**config.mk**
```make
export PLATFORM = asap7
export DESIGN_NAME = counter_sample_fifo
export DESIGN_NICKNAME = d
export VERILOG_FILES = /design/src/rtl/counter_sample_fifo.sv
export SDC_FILE = /design/constraint.sdc
export NUM_CORES = 1
export LEC_CHECK = 0
export ABC_CLOCK_PERIOD_IN_PS = 170
export CAP_MARGIN = 20
export CORE_ASPECT_RATIO = 0.9
export CORE_MARGIN = 2
export CORE_UTILIZATION = 58
export CORNER = BC
export CTS_BUF_LIST = BUFx8_ASAP7_75t_R
export DETAILED_ROUTE_END_ITERATION = 8
export DONT_BUFFER_PORTS = 1
export HOLD_SLACK_MARGIN = 10.0
export PLACE_DENSITY = 0.87
export REMOVE_ABC_BUFFERS = 1
export SLEW_MARGIN = 20
export SYNTH_ARGS = -nofsm -noshare
export SYNTH_HDL_FRONTEND = slang
export SYNTH_SLANG_ARGS = --single-unit
```
**constraint.sdc**
```tcl
# times in ps, capacitances in fF
create_clock -name clk -period 170 [get_ports clk]
set_clock_uncertainty 20 [all_clocks]
set_input_delay 8.5 -clock clk [delete_from_list [all_inputs] [get_ports clk]]
set_output_delay 8.5 -clock clk [all_outputs]
set_load 0.5 [all_outputs]
```
**src/rtl/counter_sample_fifo.sv**
```systemverilog
// Sample capture FIFO for the 8-bit accumulating counter.
// Captures q on edges where q_vld=1 into a first-word-fall-through FIFO, presents
// samples on a valid/ready handshake and raises a sticky overflow on dropped samples.
// Optional macro COUNTER_SAMPLE_FIFO_DELTA_EN stores (q - prev) instead of raw q.
module counter_sample_fifo #(
    parameter int unsigned WIDTH = 8,
    parameter int unsigned DEPTH = 4
) (
    input  logic                     clk,
    input  logic                     rst_n,
    input  logic                     clr,
    input  logic [WIDTH-1:0]         q,
    input  logic                     q_vld,
    output logic [WIDTH-1:0]         dout,
    output logic                     dout_vld,
    input  logic                     dout_rdy,
    output logic [$clog2(DEPTH):0]   level,
    output logic                     ovf
);

    localparam int unsigned AW = $clog2(DEPTH);
    localparam int unsigned LW = AW + 1;

    logic [WIDTH-1:0] mem [DEPTH];

    logic [AW-1:0] wr_ptr_q, wr_ptr_d;
    logic [AW-1:0] rd_ptr_q, rd_ptr_d;
    logic [LW-1:0] level_q, level_d;
    logic          ovf_q, ovf_d;

    logic             full;
    logic             push;
    logic             pop;
    logic             drop;
    logic [WIDTH-1:0] wr_data;

    assign full     = (level_q == LW'(DEPTH));
    assign dout_vld = (level_q != '0);
    assign pop      = dout_vld & dout_rdy;
    // A full FIFO still accepts a sample when the head leaves on the same edge.
    assign push     = q_vld & (~full | pop);
    assign drop     = q_vld & full & ~pop;

`ifdef COUNTER_SAMPLE_FIFO_DELTA_EN
    logic [WIDTH-1:0] prev_q, prev_d;

    assign wr_data = q - prev_q;

    // Delta reference tracks the last accepted raw sample; drops leave it alone.
    always_comb begin
        prev_d = prev_q;
        if (clr) begin
            prev_d = '0;
        end else if (push) begin
            prev_d = q;
        end
    end

    // Delta reference register.
    always_ff @(posedge clk or negedge rst_n) begin
        if (!rst_n) begin
            prev_q <= '0;
        end else begin
            prev_q <= prev_d;
        end
    end
`else
    assign wr_data = q;
`endif

    // Pointer, level and overflow next-state; clr overrides every other event.
    always_comb begin
        wr_ptr_d = wr_ptr_q;
        rd_ptr_d = rd_ptr_q;
        level_d  = level_q;
        ovf_d    = ovf_q;
        if (clr) begin
            wr_ptr_d = '0;
            rd_ptr_d = '0;
            level_d  = '0;
            ovf_d    = 1'b0;
        end else begin
            if (push) begin
                wr_ptr_d = wr_ptr_q + AW'(1);
            end
            if (pop) begin
                rd_ptr_d = rd_ptr_q + AW'(1);
            end
            unique case ({push, pop})
                2'b10:   level_d = level_q + LW'(1);
                2'b01:   level_d = level_q - LW'(1);
                default: level_d = level_q;
            endcase
            if (drop) begin
                ovf_d = 1'b1;
            end
        end
    end

    // Control state registers.
    always_ff @(posedge clk or negedge rst_n) begin
        if (!rst_n) begin
            wr_ptr_q <= '0;
            rd_ptr_q <= '0;
            level_q  <= '0;
            ovf_q    <= 1'b0;
        end else begin
            wr_ptr_q <= wr_ptr_d;
            rd_ptr_q <= rd_ptr_d;
            level_q  <= level_d;
            ovf_q    <= ovf_d;
        end
    end

    // Sample storage; never reset or flushed, only the pointers define validity.
    always_ff @(posedge clk) begin
        if (push && !clr) begin
            mem[wr_ptr_q] <= wr_data;
        end
    end

    assign dout  = mem[rd_ptr_q];
    assign level = level_q;
    assign ovf   = ovf_q;

endmodule
```
==> results_dict.tcl, run 1 <==
set metrics [dict create \
    place_area_um2 31.2 \
    drive_gt1_share_pct 41.4 \
    grt_pass1_wl_um 1050 \
    yosysWarnings 1 \
    maxCapViolations 0 \
    seq_area_frac_synth_pct 41.5 \
    postLayoutCellArea_um2 38.5 \
    drc 0 \
    cts_max_level 2 \
    die_h_um 10.8 \
    p_sw_uw 303 \
    fin_crit_sh_pct 113 \
    vias_per_cell 6.73 \
    outcome "finished with violations" \
    cp.required_ps 142 \
    initial_utilization_pct 61.7 \
    synth.most_common_cell "INVx1" \
    ys_ff_latch 40 \
    netlist_area_um2 29.8 \
    wl_um 712 \
    num_antenna_cells 0 \
    ys.flop_type "DFFHQNx1" \
    vias 2518 \
    r2r_end "rd_ptr_q[1]" \
    worst_setup_path_start_kind "flop" \
    powerDensity_mw_per_mm2 27100 \
    path_class "reg2out" \
    reg2reg_depth 5 \
    ir_worst_vdd_mv 7.62 \
    ant_nets 0 \
    ys_types 25 \
    dp_hpwl_um 406 \
    cts_buffers 5 \
    syn_to_final_growth_pct 29.4 \
    slew_headroom_pct 86.7 \
    synth_area_leaders "DFFHQNx1, AND3x1, AO21x1, DFFASRHQNx1, INVx1" \
    synth_cells 246 \
    worstSetupStartpoint "rd_ptr_q[1]" \
    clock_power_share_pct 27.2 \
    track_usage_pct 6.52 \
    hold_class "in2reg" \
    grt_max_degree 18 \
    internal_power_uw 741 \
    crit_end "dout[1]" \
    max_freq_mhz 5210 \
    grt-ovfl-total 0 \
    crit_arrival_ps 163 \
    synth_common_cells "INVx1, AND3x1, AO21x1" \
    die_area_um2 125 \
    grt_pass1_vias 2205 \
    io_buffers 0 \
    synth_top_area_cell "DFFHQNx1" \
    slew_violations 0 \
    fin_nets 338 \
    path_max_fanout 5 \
    cts.clk_slew.worst_paths_ps 13 \
    violations "negative setup slack" \
    drt_iter0_markers 60 \
    die_x_um 11.6 \
    power.leakage_nw 25.1 \
    core_um2 48.3 \
    cts-root-buf "BUFx8" \
    p_total_mw 1.04 \
    switching_share_pct 29.0 \
    cp-end-kind "output pin" \
    seq_power_share_pct 46.9 \
    rsz0062_at_grt "yes" \
    tightest_slew_ps 42.5 \
    hold_viol_final 0 \
    worst-r2r-setup-slack_ps -7 \
    wire_per_inst_um 1.90 \
    syn_avg_cell_area_um2 0.121 \
    setup_viol 36 \
    first_pass_iters 4 \
    cts_tree "built" \
    comb_power_share_pct 25.9 \
    period_needed_ps 192 \
    clk_latency_ps 36 \
    async_flop_share_pct 20.0 \
    reg2reg_from "level[0]" \
    clockBufferDepth 2 \
    worst_slack_ps -21.9 \
    cts_sinks 40 \
    netlist.area_leader.share_pct 31.3 \
    pin_count 26 \
    place_congestion 0.541 \
    rows 24 \
]
==> logic make-up (layout without fill, tap and decap cells) <==
kind of cell	Yosys count	after routing	share of synthesized area, %
xor gates and xnor gates	2	2	1.08
and+or+nand+nor	76	77	22.6
DFF	40	40	41.5
buffers and inverters	58	130	12.0
AOI/OAI and AO/OA	69	69	22.6
other	1	8	0.147
==> area by class of cell <==
| class | count | area [um2] |
|---|---|---|
| Multi-Input combinational cell | 148 | 14.3 |
| Sequential cell | 40 | 12.4 |
| Fill cell | 195 | 9.75 |
| Timing Repair Buffer | 80 | 7.12 |
| Inverter | 42 | 1.87 |
| Tap cell | 48 | 1.40 |
| Clock buffer | 5 | 0.875 |
| Tie cell | 8 | 0.350 |
| Clock inverter | 3 | 0.277 |
==> how the worst min path moves through the flow <==
stage | start | slack (ps) | end | depth (start not counted)
after CTS | q[5] | 12 | mem[0][5] | 6
final | q[5] | 13 | mem[0][5] | 6
after global placement | rst_n | -28 | level[0] | 0
after floorplan | rst_n | -28 | level[0] | 0
after detailed placement | rst_n | -28 | level[0] | 0
after global routing | q[4] | 14 | mem[3][4] | 6
==> critical path: stages (launching register included) <==
cell,delay [ps]
DFFASRHQNx1,42
BUFx6f,17
BUFx12f,14
NAND2x1,7
OA211x2,27
AO21x1,17
==> flip-flops by register name (all words and copies together) (netlist names) <==
signal / count
level: 3
mem: 32
ovf: 1
rd_ptr_q: 2
wr_ptr_q: 2
==> layout by cell type (no fill, tap or decap), drive strengths merged, types with 2 or more instances in the layout <==
master | synthesis | final
AND3 | 37 | 37
DFFASRHQN | 8 | 8
NOR2 | 10 | 10
OA211 | 11 | 11
AO21 | 51 | 51
OA21 | 4 | 4
BUF | 16 | 85
OR3 | 5 | 5
TIEHI | 1 | 8
INV | 42 | 45
AND2 | 4 | 4
OR2 | 2 | 2
NAND2 | 16 | 17
AOI21 | 2 | 2
DFFHQN | 32 | 32
==> power by group through the flow <==
stage / clock, mW / sequential (mW) / combinational [mW]
3_3_place_gp: 0 / 0.497 / 0.210
4_1_cts: 0.283 / 0.488 / 0.254
3_5_place_dp: 0 / 0.498 / 0.213
6_report: 0.284 / 0.490 / 0.270
2_1_floorplan: 0 / 0.498 / 0.178
5_1_grt: 0.294 / 0.492 / 0.281
==> what timing repair did <==
action,4_1_cts,5_1_grt
gates resized for setup,7,20
cloned,0,5
hold endpoints to repair,48,0
setup endpoints to repair,14,46
pin swaps,15,18
hold buffers,54,0
setup buffers,5,2
==> metrics by stage <==
stage / instances / TNS (ps) / worst slack [ps] / hold slack, ps / utilization (%)
after floorplan: 237 / -1516 / -42.5 / -28.4 / -
after global placement: 300 / -26.4 / -4.38 / -28.2 / 64.7
after detailed placement: 300 / -73.9 / -6.58 / -28.2 / 64.7
after CTS: 367 / -149 / -19.3 / 11.9 / 76.6
after global routing: 374 / -315 / -26.3 / 13.5 / 79.8
final: 374 / -222 / -21.9 / 12.8 / 79.8
==> layer usage <==
metal	vias up	part of all wire, %	routed length [um]	track usage [%]
M1	955	-	-	-
M2	1328	32	227	12.9
M3	206	52	370	14.7
M4	29	12	82	1.64
M5	0	4.5	32	2.17
M6	0	0	0	0
M7	-	0	0	0
(Power assumes the default switching activity.)
==> run 2: changes to the inputs <==
--- a/config.mk
+++ b/config.mk
@@ -15,7 +15,7 @@
 export DETAILED_ROUTE_END_ITERATION = 8
 export DONT_BUFFER_PORTS = 1
 export HOLD_SLACK_MARGIN = 10.0
-export PLACE_DENSITY = 0.87
+export PLACE_DENSITY = 0.79
 export REMOVE_ABC_BUFFERS = 1
 export SLEW_MARGIN = 20
 export SYNTH_ARGS = -nofsm -noshare
==> run 2 against run 1 <==
The run still ends with negative setup slack unresolved. Design area shrank 1.6%. Largest cell class unchanged. Critical endpoint is now dout[6]. Sequential share of layout area grew 0.53 points. Combinational power shrank 2%. Largest power group unchanged.
==> results_dict.tcl, run 2 (same netlist as run 1, synthesis figures left out) <==
set metrics [dict create \
    layoutNonFillerInstCount 370 \
    place_congestion 0.545 \
    outcome "finished with violations" \
    setup_viol 43 \
    track_usage_pct 6.59 \
    grt_pass1_vias 2236 \
    initial_utilization_pct 61.7 \
    drc 0 \
    ant_nets 0 \
    tightest_slew_ps 45.0 \
    slew_violations 0 \
    syn_to_final_growth_pct 27.3 \
    power.leakage_nw 23.7 \
    r2r_end "wr_ptr_q[1]" \
    slowest_delay_ps 42 \
    min_from "q_vld" \
    path_max_fanout 33 \
    cts_max_level 2 \
    cts_sinks 40 \
    period_needed_ps 190 \
    rsz0062_at_grt "yes" \
    largest_reg_flops 32 \
    crit_slowest_cell "DFFASRHQNx1" \
    critPathBufInv 1 \
    slew_headroom_pct 85.9 \
    core_um2 48.3 \
    final_cell_mix "BUFx2, INVx1, AND3x1" \
    wire_per_inst_um 1.82 \
    cp.depth 4 \
    drt_iter0_markers 67 \
    maxCapViolations 0 \
    clockBufferDepth 2 \
    cp.required_ps 142 \
    grt_pass1_wl_um 1060 \
    grt-ovfl-total 0 \
    p_total_mw 1.05 \
    die_area_um2 125 \
    worst_slack_ps -20.0 \
    cts.clk_slew.worst_paths_ps 12 \
    fin_nets 334 \
    powerDensity_mw_per_mm2 27600 \
    rows 24 \
    reg2reg_depth 5 \
    io_buffers 0 \
    reg2reg_from "level[2]" \
    pin_count 26 \
    violations "negative setup slack" \
    worst_setup_path_start_kind "flop" \
    path_delay_family "flip-flops" \
    crit_arrival_ps 162 \
    num_antenna_cells 0 \
    path_class "reg2out" \
    ir_worst_vdd_mv 6.55 \
    clk_latency_ps 36 \
    wl_um 673 \
    layout_commonest_cell "BUFx2" \
    vias 2427 \
    fin_hold_ws_ps 12.5 \
    place_inst 300 \
    first_pass_iters 3 \
    cp-end-kind "output pin" \
    hold_depth 5 \
    cts_tree "built" \
    max_freq_mhz 5260 \
    worst-r2r-setup-slack_ps -11 \
    largest-register "mem" \
    fin_crit_sh_pct 112 \
    cts_buffers 5 \
    grt_max_degree 34 \
    min_to "ovf" \
    die_x_um 11.6 \
    drive_gt1_share_pct 40.4 \
    die_h_um 10.8 \
    path_cells "BUFx10, NAND2x1, OA211x2, AO21x1" \
    cts-root-buf "BUFx8" \
    dp_hpwl_um 402 \
    hold_class "in2reg" \
    hold_viol_final 0 \
    vias_per_cell 6.56 \
]
==> run 2: cell types whose count changed in the layout (fill, tap and decap cells not counted), sizes merged <==
cell,delta
BUF,-4
==> run 2: power by group <==
| group | switching [mW] | total (mW) | internal (mW) |
|---|---|---|---|
| registers | 0.0417 | 0.490 | 0.448 |
| clock network | 0.127 | 0.292 | 0.164 |
| logic | 0.118 | 0.264 | 0.146 |
==> run 2: tightest hold or removal path, stage by stage <==
cell and delay (ps):
BUFx2 10, BUFx2 16, BUFx2 18, AND3x1 12, OA21x2 15
==> run 2: worst max-delay path by stage <==
stage                      from          end
floorplan              level[2]    mem[3][6]
global placement       level[2]  rd_ptr_q[1]
detailed placement     level[2]  rd_ptr_q[1]
CTS                 rd_ptr_q[1]      dout[2]
global route        rd_ptr_q[1]      dout[5]
finish              rd_ptr_q[1]      dout[6]
==> run 2: metrics by stage <==
stage | worst slack [ps] | utilization [%] | setup TNS, ps | cell area, um2
3_3_place_gp | -5.02 | 64.4 | -33.2 | 31.1
4_1_cts | -18.3 | 76.7 | -151 | 37.0
5_1_grt | -23.0 | 78.5 | -378 | 37.9
6_report | -20.0 | 78.5 | -258 | 37.9
3_5_place_dp | -7.22 | 64.4 | -55.8 | 31.1
2_1_floorplan | -42.5 | - | -1516 | 28.3
==> run 2: timing repair <==
item | 4_1_cts | 5_1_grt
pin swaps | 14 | 13
setup endpoints to repair | 16 | 45
setup buffers | 4 | 2
hold buffers | 53 | 0
hold endpoints to repair | 48 | 0
gates resized for setup | 11 | 14
cloned | 1 | 2
==> run 2: cell type report <==
class                   instances  area, um2
inverters                      42       1.87
well taps                      48       1.40
tie cells                       8      0.350
fillers                       217       10.4
multi-input cells             148       14.2
repair inverters                1     0.0583
repair buffers                 75       6.52
flip-flops and latches         40       12.4
clock inverters                 2      0.131
clock buffers                   6       1.05
==> run 2: per-layer routing <==
layer	up-vias	global-route usage [%]	share of wire, %	routed length [um]
M4	32	2.02	11	76
M1	947	-	-	-
M7	-	0	0	0
M6	0	0	0	0
M5	0	2.58	4.8	32
M3	180	13.9	50	336
M2	1268	13.4	34	226
==> run 3: changes to the inputs <==
--- a/config.mk
+++ b/config.mk
@@ -16,7 +16,7 @@
 export DONT_BUFFER_PORTS = 1
 export HOLD_SLACK_MARGIN = 10.0
 export PLACE_DENSITY = 0.79
-export REMOVE_ABC_BUFFERS = 1
+export SETUP_SLACK_MARGIN = 30.0
 export SLEW_MARGIN = 20
 export SYNTH_ARGS = -nofsm -noshare
 export SYNTH_HDL_FRONTEND = slang
==> run 3 against run 2 <==
Clock power fell by 9.2%. Largest power group unchanged. Sequential cell count did not move. Largest cell class unchanged. Critical path type unchanged. Register-to-register slack about the same. The run still ends with negative setup slack unresolved.
==> results_dict.tcl, run 3 (same netlist as run 1, synthesis figures left out) <==
set metrics [dict create \
    outcome "finished with violations" \
    violations "negative setup slack" \
    track_usage_pct 6.88 \
    num_antenna_cells 0 \
    reg2reg_from "level[2]" \
    vias_per_cell 6.72 \
    grt-busiest-layer "M2" \
    initial_utilization_pct 61.7 \
    fin_nets 342 \
    wl_um 695 \
    comb_power_share_pct 26.4 \
    pin_count 26 \
    hold_viol_final 0 \
    filler_cell_count 218 \
    path_class "reg2out" \
    crit_arrival_ps 160 \
    cts_buffers 5 \
    die_h_um 10.8 \
    worst_slack_ps -18.9 \
    cp-end-kind "output pin" \
    clockBufferDepth 2 \
    final_cell_mix "BUFx2, INVx1, AND3x1" \
    hold_depth 6 \
    place_inst 305 \
    grt_pass1_vias 2258 \
    r2r_end "mem[1][2]" \
    use_m2_pct 14.7 \
    largest_reg_flops 32 \
    core_um2 48.3 \
    cts-root-buf "BUFx8" \
    grt_pass1_wl_um 1090 \
    worst_setup_path_start_kind "flop" \
    global_route.usage.m4_pct 2.09 \
    max_freq_mhz 5290 \
    slew_violations 0 \
    path_max_fanout 17 \
    cts.clk_slew.worst_paths_ps 13 \
    multi_input_area_um2 14.2 \
    io_buffers 0 \
    clk_latency_ps 36 \
    layoutNonFillerInstCount 377 \
    p_sw_uw 289 \
    fin_crit_sh_pct 111 \
    powerDensity_mw_per_mm2 26500 \
    seq_power_share_pct 47.7 \
    ir_worst_vdd_mv 5.32 \
    place_congestion 0.544 \
    rows 24 \
    first_pass_iters 4 \
    maxCapViolations 0 \
    syn_to_final_growth_pct 30.0 \
    die_area_um2 125 \
    hold_class "in2reg" \
    grt-ovfl-total 0 \
    tightest_slew_ps 48.2 \
    switching_share_pct 28.1 \
    rsz0062_at_grt "yes" \
    grt_max_degree 18 \
    clock_power_share_pct 25.9 \
    drive_gt1_share_pct 42.6 \
    reg2reg_depth 5 \
    regArea_um2 12.4 \
    grt.m3_usage_pct 14.2 \
    cp.required_ps 142 \
    place_ws_ps -4.71 \
    die_x_um 11.6 \
    wire_per_inst_um 1.84 \
    setup_viol 44 \
    period_needed_ps 189 \
    min_to "mem[2][0]" \
    dp_hpwl_um 407 \
    cts_sinks 40 \
    min_from "q[0]" \
    internal_power_uw 738 \
    layout_commonest_cell "BUFx2" \
    slew_headroom_pct 84.9 \
    drc 0 \
    drt_iter0_markers 79 \
    largest-register "mem" \
    cts_max_level 2 \
    worst-r2r-setup-slack_ps -11 \
    power.leakage_nw 25.1 \
    ant_nets 0 \
    vias 2533 \
    cts_tree "built" \
]
run 3: layer usage:
metal,wire [um],vias up
M1,-,962
M2,246,1344
M3,338,202
M4,85,23
M5,23,2
M6,0,0
M7,0,-
run 3: area by class of cell:
cell class	count	share of cell area (%)
repair buffers	84	19.2
clock inverters	2	0.377
inverters	42	5.12
tie cells	8	0.904
multi-input cells	148	36.6
well taps	48	3.62
flip-flops and latches	40	31.9
clock buffers	5	2.26
run 3: how the worst max path moves through the flow:
stage,from,endpoint,slack (ps)
final,rd_ptr_q[1],dout[5],-19
after global routing,rd_ptr_q[1],dout[3],-23
after global placement,level[0],rd_ptr_q[1],-4
after detailed placement,level[1],mem[3][6],-5
after floorplan,level[2],mem[2][1],-16
after CTS,rd_ptr_q[1],dout[3],-18
run 3: power groups by stage:
stage          registers, mW  logic, mW  clock network, mW
6_report               0.490      0.271              0.265
5_1_grt                0.494      0.284              0.277
4_1_cts                0.489      0.266              0.263
3_5_place_dp           0.498      0.217                  0
3_3_place_gp           0.497      0.215                  0
2_1_floorplan          0.493      0.201                  0
run 3: worst max-delay path, cell delays in order, from the launching register on:
cell         delay [ps]
DFFASRHQNx1          47
BUFx6f               21
NAND2x1               8
OA211x2              26
AO21x1               17
run 3: what timing repair did:
action | CTS | global route
pin swaps | 43 | 12
gates cloned | 3 | 0
endpoints found under the setup margin | 52 | 52
hold endpoints to repair | 48 | 0
resized for setup | 24 | 2
setup buffers | 6 | 1
hold buffers | 55 | 0
run 3: stage by stage:
step	hold WS [ps]	TNS (ps)	total power [mW]	utilization, %	area (um2)
floorplan	-28.4	-418	0.694	-	30.5
global placement	-28.2	-69.7	0.713	66.2	32.0
detailed placement	-28.2	-92.2	0.715	66.2	32.0
CTS	13.6	-185	1.02	79.7	38.5
global route	15.4	-513	1.05	80.2	38.7
finish	14.8	-420	1.03	80.2	38.7
